### src/rtl/timer_pkg.sv
// Shared types and constants for the BCD countdown timer.
// Holds the timer state encoding and the per-digit BCD limits.
package timer_pkg;

  localparam int BCD_W = 4;
  localparam logic [BCD_W-1:0] BCD_MAX = 4'd9;

  typedef enum logic [1:0] {
    IDLE,
    RUN,
    PAUSED,
    EXPIRED
  } timer_state_t;

  // Digits loaded from outside may be non-BCD (A..F); clamp them to 9.
  function automatic logic [BCD_W-1:0] sat_digit(input logic [BCD_W-1:0] d);
    return (d > BCD_MAX) ? BCD_MAX : d;
  endfunction

endpackage

### src/rtl/bcd_digit_down.sv
// One BCD digit of the countdown chain: loadable, decrements on dec_en,
// wraps 0 -> 9 and reports a borrow to the next more significant digit.
module bcd_digit_down
  import timer_pkg::*;
(
  input  logic             clk,
  input  logic             rst_n,
  input  logic             dec_en,
  input  logic             load,
  input  logic [BCD_W-1:0] load_digit,
  output logic [BCD_W-1:0] digit,
  output logic             borrow_out
);

  assign borrow_out = dec_en & (digit == '0);

  // NOTE: registers use non-blocking assignments so every flop samples the
  // pre-edge values of its neighbours, independent of block evaluation order.
  always_ff @(posedge clk or negedge rst_n) begin
    if (!rst_n) begin
      digit <= '0;
    end else if (load) begin
      digit <= load_digit;
    end else if (dec_en) begin
      digit <= (digit == '0) ? BCD_MAX : digit - 4'd1;
    end
  end

endmodule

### src/rtl/bcd_down_timer.sv
// Multi-digit BCD countdown timer: load/start/pause control, ripple-borrow
// decrement on tick, one-cycle done pulse and optional periodic reload.
module bcd_down_timer
  import timer_pkg::*;
#(
  parameter int DIGITS = 2
) (
  input  logic                    clk,
  input  logic                    rst_n,
  input  logic                    tick,
  input  logic                    load,
  input  logic [BCD_W*DIGITS-1:0] load_val,
  input  logic                    start,
  input  logic                    pause,
  input  logic                    auto_reload,
  output logic [BCD_W*DIGITS-1:0] count,
  output logic                    running,
  output logic                    zero,
  output logic                    done
);

  localparam int W = BCD_W * DIGITS;

  timer_state_t  state;
  logic [W-1:0]  reload_q;
  logic [W-1:0]  load_sat;
  logic [W-1:0]  digit_val;
  logic          digit_load;
  logic          tick_act;
  logic          start_reload;
  logic          underflow;
  logic          auto_mode;
  logic          count_is_one;
  logic [DIGITS:0] chain;

  assign auto_mode    = auto_reload && (reload_q != '0);
  assign zero         = (count == '0);
  assign count_is_one = (count == W'(1));
  assign running      = (state == RUN);

  // A tick only counts when no command claims the cycle.
  assign tick_act     = !load && !pause && !start && tick && (state == RUN);
  assign start_reload = !load && !pause && start && (state == EXPIRED) && (reload_q != '0);

  // Ticking while already at zero ripples a borrow out of the top digit;
  // that is the wrap point where periodic mode reloads and one-shot clamps.
  assign chain[0]  = tick_act;
  assign underflow = chain[DIGITS];

  for (genvar gi = 0; gi < DIGITS; gi++) begin : g_digit
    assign load_sat[BCD_W*gi +: BCD_W] = sat_digit(load_val[BCD_W*gi +: BCD_W]);

    bcd_digit_down u_digit (
      .clk        (clk),
      .rst_n      (rst_n),
      .dec_en     (chain[gi]),
      .load       (digit_load),
      .load_digit (digit_val[BCD_W*gi +: BCD_W]),
      .digit      (count[BCD_W*gi +: BCD_W]),
      .borrow_out (chain[gi+1])
    );
  end

  // NOTE: every always_comb output gets a default first, so no path leaves
  // it unassigned and no latch is inferred.
  always_comb begin
    digit_load = 1'b0;
    digit_val  = reload_q;
    if (load) begin
      digit_load = 1'b1;
      digit_val  = load_sat;
    end else if (start_reload) begin
      digit_load = 1'b1;
    end else if (underflow) begin
      digit_load = 1'b1;
      if (!auto_mode) digit_val = '0;
    end
  end

  always_ff @(posedge clk or negedge rst_n) begin
    if (!rst_n) begin
      state    <= IDLE;
      reload_q <= '0;
      done     <= 1'b0;
    end else begin
      done <= 1'b0;
      if (load) begin
        reload_q <= load_sat;
        state    <= IDLE;
      end else if (pause) begin
        if (state == RUN) state <= PAUSED;
      end else if (start) begin
        case (state)
          IDLE, PAUSED: if (!zero) state <= RUN;
          EXPIRED:      if (reload_q != '0) state <= RUN;
          default:      ;
        endcase
      end else if (tick && state == RUN) begin
        if (underflow) begin
          if (!auto_mode) state <= EXPIRED;
        end else if (count_is_one) begin
          done <= 1'b1;
          if (!auto_mode) state <= EXPIRED;
        end
      end
    end
  end

endmodule
### config.mk
export PLATFORM = ihp-sg13g2
export DESIGN_NAME = bcd_down_timer
export DESIGN_NICKNAME = d
export VERILOG_FILES = /design/src/rtl/timer_pkg.sv /design/src/rtl/bcd_digit_down.sv /design/src/rtl/bcd_down_timer.sv
export SDC_FILE = /design/constraint.sdc
export NUM_CORES = 1
export LEC_CHECK = 0
export ABC_AREA = 1
export ABC_CLOCK_PERIOD_IN_PS = 2450
export BUFFER_PORTS_ARGS = -buffer_cell sg13g2_buf_2
export CAP_MARGIN = 5
export CORE_MARGIN = 22
export CORE_UTILIZATION = 40
export DETAILED_ROUTE_END_ITERATION = 12
export HOLD_SLACK_MARGIN = 0.02
export MAX_ROUTING_LAYER = Metal4
export SLEW_MARGIN = 20
export SYNTH_ARGS = -nofsm -noshare
export SYNTH_HDL_FRONTEND = slang
export SYNTH_SLANG_ARGS = --single-unit
### constraint.sdc
create_clock -name clk -period 2.45 [get_ports clk]
set_input_delay 0 -clock clk [delete_from_list [all_inputs] [get_ports clk]]
set_output_delay 0 -clock clk [all_outputs]
set_load 0.02 [all_outputs]
### ihp-sg13g2_excerpts/config.mk
# Excerpt of ihp-sg13g2/config.mk
# A value set with ?= is a default, which the design's own settings replace.
export DONT_USE_CELLS += \
sg13g2_lgcp_1 \
sg13g2_sighold \
sg13g2_slgcp_1 \
sg13g2_dfrbp_2
export MIN_ROUTING_LAYER    ?= Metal2
export MAX_ROUTING_LAYER    ?= Metal5
### ihp-sg13g2_excerpts/tech.lef
# Excerpt of ihp-sg13g2/lef/sg13g2_tech.lef
LAYER Metal2
  TYPE ROUTING ;
  DIRECTION VERTICAL ;
  PITCH 0.48 ;
  WIDTH 0.20 ;
END Metal2
LAYER Metal3
  TYPE ROUTING ;
  DIRECTION HORIZONTAL ;
  PITCH 0.42 ;
  WIDTH 0.20 ;
END Metal3
LAYER Metal4
  TYPE ROUTING ;
  DIRECTION VERTICAL ;
  PITCH 0.48 ;
  WIDTH 0.20 ;
END Metal4
LAYER Metal5
  TYPE ROUTING ;
  DIRECTION HORIZONTAL ;
  PITCH 0.42 ;
  WIDTH 0.20 ;
END Metal5
# Excerpt of ihp-sg13g2/lef/sg13g2_stdcell.lef
SITE CoreSite
  CLASS CORE ;
  SIZE 0.48 BY 3.78 ;
END CoreSite
### ihp-sg13g2_excerpts/setRC.tcl
# Excerpt of ihp-sg13g2/setRC.tcl
# Resistance in kohm and capacitance in pF, per um of wire. Final timing uses extracted values instead.
set_layer_rc -layer Metal2 -resistance 2.53519E-03 -capacitance 1.69121E-04
set_layer_rc -layer Metal3 -resistance 1.54329E-03 -capacitance 1.82832E-04
set_layer_rc -layer Metal4 -resistance 6.31424E-04 -capacitance 1.66454E-04
set_layer_rc -layer Metal5 -resistance 6.84051E-04 -capacitance 8.57431E-05
set_wire_rc -signal -resistance 2.07259E-03 -capacitance 1.73072E-04
set_wire_rc -clock -resistance 2.48603E-03 -capacitance 1.44812E-04
### ihp-sg13g2_excerpts/cells.lib
/* Excerpt of the cell library that the flow read, with its values unchanged. Cells: for some kinds
   of gate, the type with the most instances after synthesis of the first run. It also covers part
   of the worst setup path after synthesis of the first run. Delay tables are given for some arcs of
   that path, cut to the rows and columns near its slews and loads. Other cells, attributes and
   tables are omitted. */
/* ihp-sg13g2/lib/sg13g2_stdcell_typ_1p20V_25C.lib */
library (sg13g2_stdcell_typ_1p20V_25C) {
  delay_model : table_lookup;
  capacitive_load_unit (1,pf);
  leakage_power_unit : "1pW";
  time_unit : "1ns";
  voltage_unit : "1V";
  nom_temperature : 25;
  nom_voltage : 1.2;
  operating_conditions (sg13g2_stdcell_typ_1p20V_25C) {
    process : 1;
    temperature : 25;
    voltage : 1.2;
  }
  lu_table_template (TIMING_DELAY_7x7ds1) {
    variable_1 : input_net_transition;
    variable_2 : total_output_net_capacitance;
  }
  cell (sg13g2_a21oi_1) {
    area : 9.072;
    cell_leakage_power : 114.477;
    pin (Y) {
      direction : "output";
      function : "!((A1*A2)+B1)";
    }
    pin (A1) {
      direction : "input";
      capacitance : 0.00301392;
      rise_capacitance : 0.00298592;
      fall_capacitance : 0.00304192;
    }
    pin (A2) {
      direction : "input";
      capacitance : 0.00304949;
      rise_capacitance : 0.00309582;
      fall_capacitance : 0.00300316;
    }
    pin (B1) {
      direction : "input";
      capacitance : 0.00287829;
      rise_capacitance : 0.0029488;
      fall_capacitance : 0.00280779;
    }
  }
  cell (sg13g2_buf_8) {
    area : 23.5872;
    pin (X) {
      direction : "output";
      function : "A";
      timing () {
        related_pin : "A";
        timing_sense : positive_unate;
        timing_type : combinational;
        cell_rise (TIMING_DELAY_7x7ds1) {
          index_1 ("0.0186, 0.0966");
          index_2 ("0.001, 0.1872, 0.312");
          values ( \
            "0.0558704, 0.128711, 0.172578", \
            "0.0936785, 0.167695, 0.211413" \
          );
        }
      }
    }
    pin (A) {
      direction : "input";
      capacitance : 0.00856578;
      rise_capacitance : 0.00870885;
      fall_capacitance : 0.00842272;
    }
  }
  cell (sg13g2_dfrbpq_1) {
    area : 48.9888;
    cell_leakage_power : 510.516;
    pin (Q) {
      direction : "output";
      function : "IQ";
      timing () {
        related_pin : "CLK";
        timing_sense : non_unate;
        timing_type : rising_edge;
        cell_fall (TIMING_DELAY_7x7ds1) {
          index_1 ("0.0186, 0.0966");
          index_2 ("0.001, 0.0234, 0.039, 0.0648");
          values ( \
            "0.154285, 0.209118, 0.243731, 0.300859", \
            "0.191894, 0.246853, 0.281603, 0.338701" \
          );
        }
      }
    }
    pin (CLK) {
      direction : "input";
      capacitance : 0.00276968;
      rise_capacitance : 0.00296935;
      fall_capacitance : 0.00253673;
    }
    pin (D) {
      direction : "input";
      capacitance : 0.00141962;
      rise_capacitance : 0.00140953;
      fall_capacitance : 0.00142972;
    }
    pin (RESET_B) {
      direction : "input";
      capacitance : 0.00508666;
      rise_capacitance : 0.00509659;
      fall_capacitance : 0.00507838;
    }
    ff (IQ,IQN) {
      clear : "RESET_B'";
      clocked_on : "CLK";
      next_state : "D";
    }
  }
  cell (sg13g2_inv_1) {
    area : 5.4432;
    cell_leakage_power : 63.0032;
    pin (Y) {
      direction : "output";
      function : "!(A)";
    }
    pin (A) {
      direction : "input";
      capacitance : 0.00286745;
      rise_capacitance : 0.0029192;
      fall_capacitance : 0.00281571;
    }
  }
  cell (sg13g2_nand2_1) {
    area : 7.2576;
    cell_leakage_power : 81.2456;
    pin (Y) {
      direction : "output";
      function : "!(A*B)";
    }
    pin (A) {
      direction : "input";
      capacitance : 0.00288593;
      rise_capacitance : 0.00292764;
      fall_capacitance : 0.00284422;
    }
    pin (B) {
      direction : "input";
      capacitance : 0.00297812;
      rise_capacitance : 0.00309603;
      fall_capacitance : 0.0028602;
    }
  }
  cell (sg13g2_nand3_1) {
    area : 9.072;
    pin (Y) {
      direction : "output";
      function : "!(A*B*C)";
      timing () {
        related_pin : "C";
        timing_sense : negative_unate;
        timing_type : combinational;
        cell_rise (TIMING_DELAY_7x7ds1) {
          index_1 ("0.0186, 0.0966");
          index_2 ("0.001, 0.0234");
          values ( \
            "0.0313866, 0.0958941", \
            "0.0617536, 0.139592" \
          );
        }
      }
    }
    pin (A) {
      direction : "input";
      capacitance : 0.00287977;
      rise_capacitance : 0.00291574;
      fall_capacitance : 0.0028438;
    }
    pin (B) {
      direction : "input";
      capacitance : 0.00300949;
      rise_capacitance : 0.00311491;
      fall_capacitance : 0.00290407;
    }
    pin (C) {
      direction : "input";
      capacitance : 0.00297917;
      rise_capacitance : 0.00310025;
      fall_capacitance : 0.00285809;
    }
  }
  cell (sg13g2_nor2_1) {
    area : 7.2576;
    cell_leakage_power : 82.9235;
    pin (Y) {
      direction : "output";
      function : "!(A+B)";
      timing () {
        related_pin : "B";
        timing_sense : negative_unate;
        timing_type : combinational;
        cell_fall (TIMING_DELAY_7x7ds1) {
          index_1 ("0.0186, 0.0966");
          index_2 ("0.001, 0.0234, 0.039");
          values ( \
            "0.0219387, 0.0737406, 0.108211", \
            "0.0431965, 0.119781, 0.157191" \
          );
        }
      }
    }
    pin (A) {
      direction : "input";
      capacitance : 0.00304068;
      rise_capacitance : 0.00301218;
      fall_capacitance : 0.00306918;
    }
    pin (B) {
      direction : "input";
      capacitance : 0.00291906;
      rise_capacitance : 0.00299277;
      fall_capacitance : 0.00284534;
    }
  }
  cell (sg13g2_nor2_2) {
    area : 10.8864;
    pin (Y) {
      direction : "output";
      function : "!(A+B)";
      timing () {
        related_pin : "B";
        timing_sense : negative_unate;
        timing_type : combinational;
        cell_rise (TIMING_DELAY_7x7ds1) {
          index_1 ("0.0186, 0.0966, 0.174");
          index_2 ("0.0234, 0.039");
          values ( \
            "0.0993172, 0.144975", \
            "0.133242, 0.179925", \
            "0.161613, 0.212425" \
          );
        }
      }
    }
    pin (A) {
      direction : "input";
      capacitance : 0.00580332;
      rise_capacitance : 0.0057576;
      fall_capacitance : 0.00584904;
    }
    pin (B) {
      direction : "input";
      capacitance : 0.00560432;
      rise_capacitance : 0.00575112;
      fall_capacitance : 0.00545751;
    }
  }
}
# Use of the excerpt's cells after synthesis of the first run
[synth_cell_usage]
columns = ["lib_cell", "count", "area_um2"]
rows = [
  ["nand2_1", 49, 355.6],
  ["dfrbpq_1", 19, 930.8],
  ["nor2_1", 19, 137.9],
  ["inv_1", 18, 98.0],
  ["nand3_1", 16, 145.2],
  ["a21oi_1", 9, 81.6],
  ["nor2_2", 6, 65.3],
  ["buf_8", 2, 47.2],
  ["other types (12)", 39, 395.5],
  ["all cells", 177, 2257.1],
]

# Slew, load and delay along the worst setup path after synthesis of the first run
# Ideal clock, no wire load.
[synth_launch]
path_kind = "register -> register"
launch_clock_arrival_ns = 0.0000
[synth_arcs]
columns = ["lib_cell", "pins", "edges", "input_transition_ns", "load_pF", "cell_delay_ns"]
rows = [
  ["dfrbpq_1", "CLK -> Q", "rise -> fall", 0.0000, 0.0318, 0.2187],
  ["nor2_2", "A -> Y", "fall -> rise", 0.1036, 0.0088, 0.0899],
  ["nand3_1", "A -> Y", "rise -> fall", 0.0692, 0.0169, 0.1622],
  ["nor2_2", "B -> Y", "fall -> rise", 0.1632, 0.0257, 0.1650],
  ["nand2_2", "A -> Y", "rise -> fall", 0.1427, 0.0173, 0.1040],
  ["nand3_1", "C -> Y", "fall -> rise", 0.0819, 0.0087, 0.0820],
  ["buf_8", "A -> X", "rise -> rise", 0.0656, 0.0274, 0.0891],
  ["nand2_2", "A -> Y", "rise -> fall", 0.0292, 0.0028, 0.0348],
  ["nor2b_1", "A -> Y", "fall -> rise", 0.0315, 0.0030, 0.0511],
  ["nor2_1", "B -> Y", "rise -> fall", 0.0462, 0.0028, 0.0345],
  ["nor2b_1", "A -> Y", "fall -> rise", 0.0232, 0.0014, 0.0391],
]
[synth_capture]
t_arrival_ns = 1.0702
required_time_ns = 2.3305
slack_ns = 1.2602

==> flow_summary.yaml, run 1 <==
run_status:
  status: "complete, no violations"
placed_design:
  pre_cts_slack_ns: 1.15
  io_buffer_count: 25
  dpl.hpwl_um: 3730
  place_area_mm2: 0.00246
  finalWeightedCongestion: 0.602
synthesis:
  synth.distinct_cells: 20
  yosys.area.top_type_share_pct: 41.2
  synth-main-ff-cell: "dfrbpq_1"
  synth_fp_nets: 192
  yosys-top-cells-area: "dfrbpq_1 41%, nand2_1 16%, nand3_1 6.4%, nor2_1 6.1%, inv_1 4.3%"
  synth_area_mm2: 0.00226
  avgSynthCellArea_um2: 12.8
  synth_largest_area_cell: "dfrbpq_1"
  synth_cells: 177
  yosys_warnings: 1
  synth_seq_cells: 19
  ys_seq_area_share_pct: 41.2
grt:
  overflow: 0
  grt_pass1_wl_um: 7360
  grt_pass1_vias: 1231
  grt_use_total_pct: 6.58
  grt_max_degree: 9
  antenna_found_initial: 0
worst_setup_path:
  critPathArrivalTime_ns: 1.40
  cp_cell_sequence: "nor2_2, nand3_1, nor2_2, nand2_2, nand3_1, nand3_1, nand2_1, nand2_1"
  cp_max_fo: 8
  cp.required_ns: 2.52
  start_kind: "flip-flop"
  critical_path_class: "flip-flop to flip-flop"
  crit_top_cell: "nand3_1"
  max_stage_delay_ns: 0.23
  critPathSlowestCell: "nand3_1"
  endpoint_kind: "flip-flop"
floorplanning:
  initial_core_util_pct: 42.0
  io_pins: 26
  die_y_um: 119
  num_rows: 19
  taps: 0
  die-width_um: 119
  core-area_mm2: 0.00538
  die_area_mm2: 0.0142
pwr:
  p_leak_nw: 184
  ir_worst_vdd_mv: 3.19
  power.density_mw_per_mm2: 290
finish:
  final_area_mm2: 0.00262
  n_fill_cell: 329
  multiInputGateArea_mm2: 0.00117
  areaGrowthSynthToFinish_pct: 16.0
  finalCoreUtilization_pct: 48.7
  nNetsFinal: 230
  antennaDiodeCount: 0
  drive_above_1_share_pct: 19.2
  layout_common_cells: "49 x nand2_1, 25 x buf_2, 19 x inv_1, 19 x nor2_1, 19 x dfrbpq_1"
  final_common_cell: "nand2_1"
  regArea_um2: 931
run:
  maxCapViolations: 0
clocking:
  cts.clk_slew.worst_paths_ns: 0.04
  cts_made_buffers: 5
  htreeDepth: 2
  clockBufferDepth: 2
  cts_sinks: 19
  cts_root_buf: "buf_4"
  cts_tree: "done"
  clock_latency_ns: 0.19
timing:
  max_freq_ghz: 0.756
  finClkSkew_ns: 0.00416
  rsz0062_at_grt: "false"
  fin_crit_sh_pct: 54.0
  min_period_ns: 1.32
  slew-limit-headroom_pct: 88.6
  finalHoldViolations: 0
  slew_violations: 0
  tightestPinTransition_ns: 0.285
  setup_viol: 0
  finalWorstSetupSlack_ns: 1.13
  drv_fanout: 0
  timing.setup.tns_ns: 0
routing:
  drcViolationCount: 0
  dr.pass1.iters: 4
  postRouteAntennaNets: 0
  vias: 1209
  post_drt_wl_per_cell_um: 21.3
  via_per_inst: 5.65
  wl_um: 4550
  drtIter0Drc: 74
hold_path:
  hp-class: "primary input to flip-flop"
power by group:
group	internal, W	switching, W
logic	0.0000582	0.0000778
clock network	0.0000762	0.0000731
registers	0.000454	0.0000201
worst paths after layout:
kind                                                  start                          end  slack, ns  cells after the start
min in group asynchronous                             rst_n  g_digit[0].u_digit.digit[1]       0.38                      2
worst min-delay path                            load_val[0]                  reload_q[0]       0.04                      3
max in group asynchronous                             rst_n  g_digit[1].u_digit.digit[0]       1.78                      3
worst max-delay path            g_digit[1].u_digit.digit[1]  g_digit[1].u_digit.digit[2]       1.13                      8
worst min register to register  g_digit[1].u_digit.digit[3]  g_digit[1].u_digit.digit[3]       0.32                      2
worst max register to register  g_digit[1].u_digit.digit[1]  g_digit[1].u_digit.digit[2]       1.13                      8
synthesized netlist by cell type (all sizes together) (2+ instances only):
library cell	count
inv	18
nor3	4
nand3	16
o21ai	9
xnor2	2
dfrbpq	19
nand2	52
nor2b	9
nand2b	7
a21oi	9
nor2	25
buf	3
critical path, delay by kind of cell, from the launching register on:
| family | cells | cell delay [ns] |
|---|---|---|
| AND/OR/NAND/NOR | 8 | 0.98 |
| flip-flops | 1 | 0.22 |
routing by layer:
layer   routed length, um  global-route usage, %
Metal2               2540                   12.6
Metal3               1940                   6.98
Metal4                 67                      0
Metal5                  0                      -
metrics by stage:
step	total power (W)	cells	hold slack [ns]
2_1_floorplan	0.000564	177	0.0970
3_3_place_gp	0.000609	203	0.215
3_5_place_dp	0.000610	203	0.205
4_1_cts	0.000763	213	0.0204
5_1_grt	0.000793	214	0.0441
6_report	0.000760	214	0.0371
registers in the layout (all words and copies together) (netlist names):
register               flops
g_digit.u_digit.digit      8
reload_q                   8
state                      2
done                       1
cell families (layout without fill, tap and decap cells):
kind of cell	count (synthesis)	in the layout	synth area share (%)
and+or+nand+nor	115	115	42.1
muxes	1	1	0.804
xor gates and xnor gates	2	2	1.29
DFF	19	19	41.2
AOI/OAI and AO/OA	19	19	7.80
buffers and inverters	21	58	6.75
cell type report:
cell class	count	area share [%]
Clock inverter	1	0.208
Inverter	18	3.74
Timing Repair Buffer	34	12.9
Sequential cell	19	35.6
Multi-Input combinational cell	137	44.8
Clock buffer	5	2.77
repair_timing:
| action | 4_1_cts | 5_1_grt |
|---|---|---|
| hold buffers | 4 | 1 |
| setup buffers | 0 | 0 |
| endpoints found under the hold margin | 7 | 1 |
| gates resized for setup | 0 | 0 |
Note: power is estimated with default switching activity, not from simulation.
==> inputs of run 2 (changes only) <==
ABC_CLOCK_PERIOD_IN_PS = 1350   (was 2450)
clock period = 1.35 ns   (was 2.45 ns; I/O delays follow)
==> run 2 against run 1 <==
Compared with the run above:
- core utilization is 0.24 points lower
- clock skew is 0.0011 ns lower
- global-route usage is 0.19 points higher
- via count is 2.5% higher
- design area is 0.49% lower
- die area stayed put
- power is 81% higher
- clock power is 80% higher
- critical path type unchanged
- sequential share of layout area is 0.17 points higher
- sequential power is 81% higher
- largest power group unchanged
- largest cell class unchanged
- clock-buffer cell count stayed put
==> flow_summary.yaml, run 2 (synthesis gave the netlist of run 1 again) <==
routing:
  via_per_inst: 5.76
  drtIter0Drc: 105
  vias: 1239
  wl_um: 4640
  dr.pass1.iters: 4
  post_drt_wl_per_cell_um: 21.6
  drcViolationCount: 0
  postRouteAntennaNets: 0
pwr:
  ir_worst_vdd_mv: 5.66
  power.density_mw_per_mm2: 529
  p_leak_nw: 183
clocking:
  htreeDepth: 2
  cts_root_buf: "buf_4"
  cts_tree: "done"
  cts.clk_slew.worst_paths_ns: 0.04
  clock_latency_ns: 0.19
  clockBufferDepth: 2
  cts_sinks: 19
  cts_made_buffers: 5
timing:
  tightestPinTransition_ns: 0.281
  max_freq_ghz: 0.807
  setup_viol: 0
  min_period_ns: 1.24
  timing.setup.tns_ns: 0
  fin_crit_sh_pct: 91.8
  rsz0062_at_grt: "false"
  drv_fanout: 0
  finalHoldViolations: 0
  finClkSkew_ns: 0.00304
  slew-limit-headroom_pct: 88.8
  slew_violations: 0
  whs_ns: 0.0292
hold_path:
  hp-class: "primary input to flip-flop"
grt:
  grt-busiest-layer: "Metal2"
  grt_max_degree: 9
  antenna_found_initial: 0
  grt_use_metal2_pct: 12.6
  grt_pass1_vias: 1302
  overflow: 0
  grt_pass1_wl_um: 7660
  grt_use_total_pct: 6.77
  grtUsagemetal3_pct: 7.46
  metal4_usage_pct: 0
floorplanning:
  die_y_um: 119
  die-width_um: 119
  core-area_mm2: 0.00538
  num_rows: 19
  io_pins: 26
  initial_core_util_pct: 42.0
  taps: 0
  die_area_mm2: 0.0142
finish:
  layout_common_cells: "48 x nand2_1, 25 x buf_2, 19 x inv_1, 19 x dfrbpq_1, 18 x nor2_1"
  drive_above_1_share_pct: 20.0
  nNetsFinal: 231
  antennaDiodeCount: 0
  top_regs: "g_digit.u_digit.digit (8), reload_q (8), state (2)"
  final_common_cell: "nand2_1"
  areaGrowthSynthToFinish_pct: 15.4
worst_setup_path:
  start_kind: "flip-flop"
  critical_path_class: "flip-flop to flip-flop"
  cp_max_fo: 8
  critPathArrivalTime_ns: 1.31
  endpoint_kind: "flip-flop"
  cp.required_ns: 1.42
placed_design:
  io_buffer_count: 25
  finalWeightedCongestion: 0.603
  dpl.hpwl_um: 3780
run:
  maxCapViolations: 0
run_status:
  status: "complete, no violations"
==> run 2: changes by cell type in the layout (fill, tap and decap cells not counted) <==
cell and delta:
buf_1 +4, dlygate4sd3_1 -3, nand2_1 -1, nand2_2 +1, nor2_1 -1, nor2_2 +1
==> run 2: metal layers <==
metal / wire length [um] / vias to the layer above / part of all wire [%]
Metal1: - / 653 / -
Metal2: 2490 / 565 / 54
Metal3: 2050 / 21 / 44
Metal4: 92 / 0 / 2.0
Metal5: 0 / - / 0
==> run 2: timing repair <==
| action | in CTS | in global routing |
|---|---|---|
| hold buffers | 2 | 0 |
| gates resized for setup | 0 | 2 |
| endpoints found under the hold margin | 2 | 0 |
| setup endpoints to repair | 0 | 9 |
| setup buffers | 0 | 2 |
==> run 2: path summary, 6_finish.rpt <==
kind | from | end | slack, ns | cells past startpoint
max in group asynchronous | rst_n | g_digit[1].u_digit.digit[3] | 1.02 | 2
setup / recovery | g_digit[0].u_digit.digit[1] | g_digit[1].u_digit.digit[2] | 0.11 | 10
setup reg to reg | g_digit[0].u_digit.digit[1] | g_digit[1].u_digit.digit[2] | 0.11 | 10
min in group asynchronous | rst_n | state[1] | 0.04 | 1
hold / removal | load_val[0] | reload_q[0] | 0.03 | 3
hold reg to reg | reload_q[7] | reload_q[7] | 0.32 | 2
==> run 2: worst max-delay path, stage by stage (launching register included) <==
cell and delay [ns]:
dfrbpq_1 0.23, nor2_1 0.16, nand2_2 0.11, inv_1 0.06, nand2_2 0.10, nor2_2 0.09, nand2b_2 0.11, nand2_1 0.05
nand3_1 0.08, nand2_1 0.06, nand2_1 0.06
==> run 2: cell type report <==
type	count	area [um2]
Clock buffer	5	72.6
Clock inverter	1	5.44
Fill cell	342	2770
Inverter	18	98.0
Multi-Input combinational cell	137	1180
Sequential cell	19	931
Timing Repair Buffer	35	318
==> run 2: stage by stage <==
step / std cells / utilization, % / area [um2] / power, W / worst slack [ns]
final: 215 / 48.4 / 2610 / 0.00138 / 0.111
after floorplan: 177 / - / 2260 / 0.00102 / 0.160
after global routing: 215 / 48.4 / 2610 / 0.00145 / 0.0111
after global placement: 205 / 46.0 / 2470 / 0.00111 / 0.0580
after CTS: 213 / 48.0 / 2580 / 0.00139 / 0.0359
after detailed placement: 205 / 46.0 / 2470 / 0.00111 / 0.0499
==> run 2: power breakdown <==
group / switching [W] / total (W) / internal (W)
sequential: 0.0000346 / 0.000859 / 0.000824
combinational: 0.000148 / 0.000252 / 0.000104
clock: 0.000129 / 0.000268 / 0.000138
==> inputs of run 3 (changes only) <==
PLACE_DENSITY_LB_ADDON = 0.05   (was not set)
SETUP_SLACK_MARGIN = 0.3   (was not set)
==> run 3 against run 2 <==
Compared with the run above:
- sequential power is essentially flat
- worst setup slack improved by 0.11 ns
- register-to-register slack improved by 0.11 ns
- non-clock buffer count rose by 22
==> flow_summary.yaml, run 3 (synthesis gave the netlist of run 1 again) <==
grt:
  overflow: 0
  antenna_found_initial: 0
  grt_max_degree: 9
  grt_pass1_wl_um: 7770
  grt_use_total_pct: 6.82
  grt_pass1_vias: 1301
timing:
  finalHoldViolations: 0
  tightestPinTransition_ns: 0.235
  finalWorstSetupSlack_ns: 0.224
  slew_violations: 0
  fin_crit_sh_pct: 83.4
  finClkSkew_ns: 0.00583
  drv_fanout: 0
  min_period_ns: 1.13
  max_freq_ghz: 0.888
  timing.setup.tns_ns: 0
  setup_viol: 0
  rsz0062_at_grt: "true"
  slew-limit-headroom_pct: 90.6
placed_design:
  pre_cts_slack_ns: 0.0839
  io_buffer_count: 25
  finalWeightedCongestion: 0.605
  dpl.hpwl_um: 3640
clocking:
  cts_root_buf: "buf_4"
  cts.clk_slew.worst_paths_ns: 0.04
  htreeDepth: 2
  clock_latency_ns: 0.19
  cts_tree: "done"
  cts_sinks: 19
  clockBufferDepth: 2
  cts_made_buffers: 5
finish:
  areaGrowthSynthToFinish_pct: 29.5
  multiInputGateArea_mm2: 0.00128
  drive_above_1_share_pct: 34.2
  antennaDiodeCount: 0
  regArea_um2: 938
  nNetsFinal: 253
  final_common_cell: "nand2_1"
  top_regs: "g_digit.u_digit.digit (8), reload_q (8), state (2)"
  n_fill_cell: 336
  layout_common_cells: "34 x nand2_1, 29 x buf_2, 24 x buf_1"
routing:
  dr.pass1.iters: 4
  via_per_inst: 5.54
  wl_um: 4880
  postRouteAntennaNets: 0
  drtIter0Drc: 79
  drcViolationCount: 0
  vias: 1314
  post_drt_wl_per_cell_um: 20.6
worst_setup_path:
  timing.rr.end: "g_digit[1].u_digit.digit[1]"
  critical_path_class: "flip-flop to flip-flop"
  start_kind: "flip-flop"
  critPathArrivalTime_ns: 1.19
  r2r_start: "g_digit[0].u_digit.digit[3]"
  cp.required_ns: 1.41
  endpoint_kind: "flip-flop"
  r2r_cells: 11
  cp_max_fo: 5
  r2r_setup_slack_ns: 0.22
hold_path:
  holdPathStages: 3
  hold_end: "reload_q[6]"
  hp-start: "load_val[6]"
  hp-class: "primary input to flip-flop"
floorplanning:
  initial_core_util_pct: 42.0
  io_pins: 26
  die_area_mm2: 0.0142
  die-width_um: 119
  core-area_mm2: 0.00538
  taps: 0
  num_rows: 19
  die_y_um: 119
pwr:
  p_leak_nw: 165
  power.density_mw_per_mm2: 486
  ir_worst_vdd_mv: 10.5
run_status:
  status: "complete, no violations"
run:
  maxCapViolations: 0
-- run 3: cell types whose count changed in the layout (fill, tap and decap cells not counted), sizes merged --
cell / previous run / this run
buf: 38 / 61
dlygate4sd3: 2 / 1
-- run 3: final cells by class --
type                       instances  share of cell area (%)
multi-input combinational        137                    43.8
clock buffer                       5                    2.48
clock inverter                     1                   0.186
timing repair buffer              57                    17.9
inverter                          18                    3.48
sequential                        19                    32.1
-- run 3: through the flow --
step           hold slack (ns)  area (um2)  util (%)  power [W]  std cells
2_1_floorplan           0.0970        2260         -    0.00103        177
3_3_place_gp             0.203        2490      46.2    0.00111        206
3_5_place_dp             0.208        2490      46.2    0.00111        206
4_1_cts                 0.0212        2790      52.0    0.00141        234
5_1_grt                 0.0279        2920      54.4    0.00149        237
6_report                0.0322        2920      54.4    0.00142        237
-- run 3: routing by layer --
| layer | vias up | track usage (%) | wire length, um |
|---|---|---|---|
| Metal2 | 584 | 13.4 | 2780 |
| Metal3 | 32 | 7.03 | 1940 |
| Metal4 | 0 | 0 | 157 |
| Metal1 | 698 | - | - |
| Metal5 | - | - | 0 |
-- run 3: critical path, stage by stage, from the launching register on --
cell and delay [ns]:
dfrbpq_1 0.23, nor2_2 0.08, nand2_2 0.09, inv_1 0.05
nand2_2 0.06, nor2_2 0.08, nand2b_2 0.12, buf_8 0.11
nand2_1 0.04, nand2_1 0.06, nand2_2 0.04, a21oi_1 0.05
-- run 3: worst max path at each step --
stage / slack [ns] / startpoint / endpoint / depth (start not counted)
final: 0.22 / g_digit[0].u_digit.digit[3] / g_digit[1].u_digit.digit[1] / 11
after global routing: 0.11 / state[1] / g_digit[1].u_digit.digit[1] / 11
after CTS: 0.24 / state[1] / state[0] / 13
after detailed placement: 0.08 / g_digit[1].u_digit.digit[0] / g_digit[1].u_digit.digit[3] / 8
after global placement: 0.09 / g_digit[1].u_digit.digit[1] / g_digit[0].u_digit.digit[2] / 9
after floorplan: 0.19 / g_digit[1].u_digit.digit[1] / g_digit[0].u_digit.digit[2] / 10
-- run 3: power by group --
| group | internal (W) | total (W) | switching (W) |
|---|---|---|---|
| clock | 0.000138 | 0.000268 | 0.000130 |
| combinational | 0.000126 | 0.000296 | 0.000170 |
| sequential | 0.000828 | 0.000857 | 0.0000292 |
| total | 0.00109 | 0.00142 | 0.000329 |
-- run 3: what timing repair did --
item	4_1_cts	5_1_grt
hold endpoints to repair	1	0
setup endpoints to repair	10	10
resized for setup	19	18
cloned	0	0
hold buffers	1	0
setup buffers	21	3
pin swaps	17	10
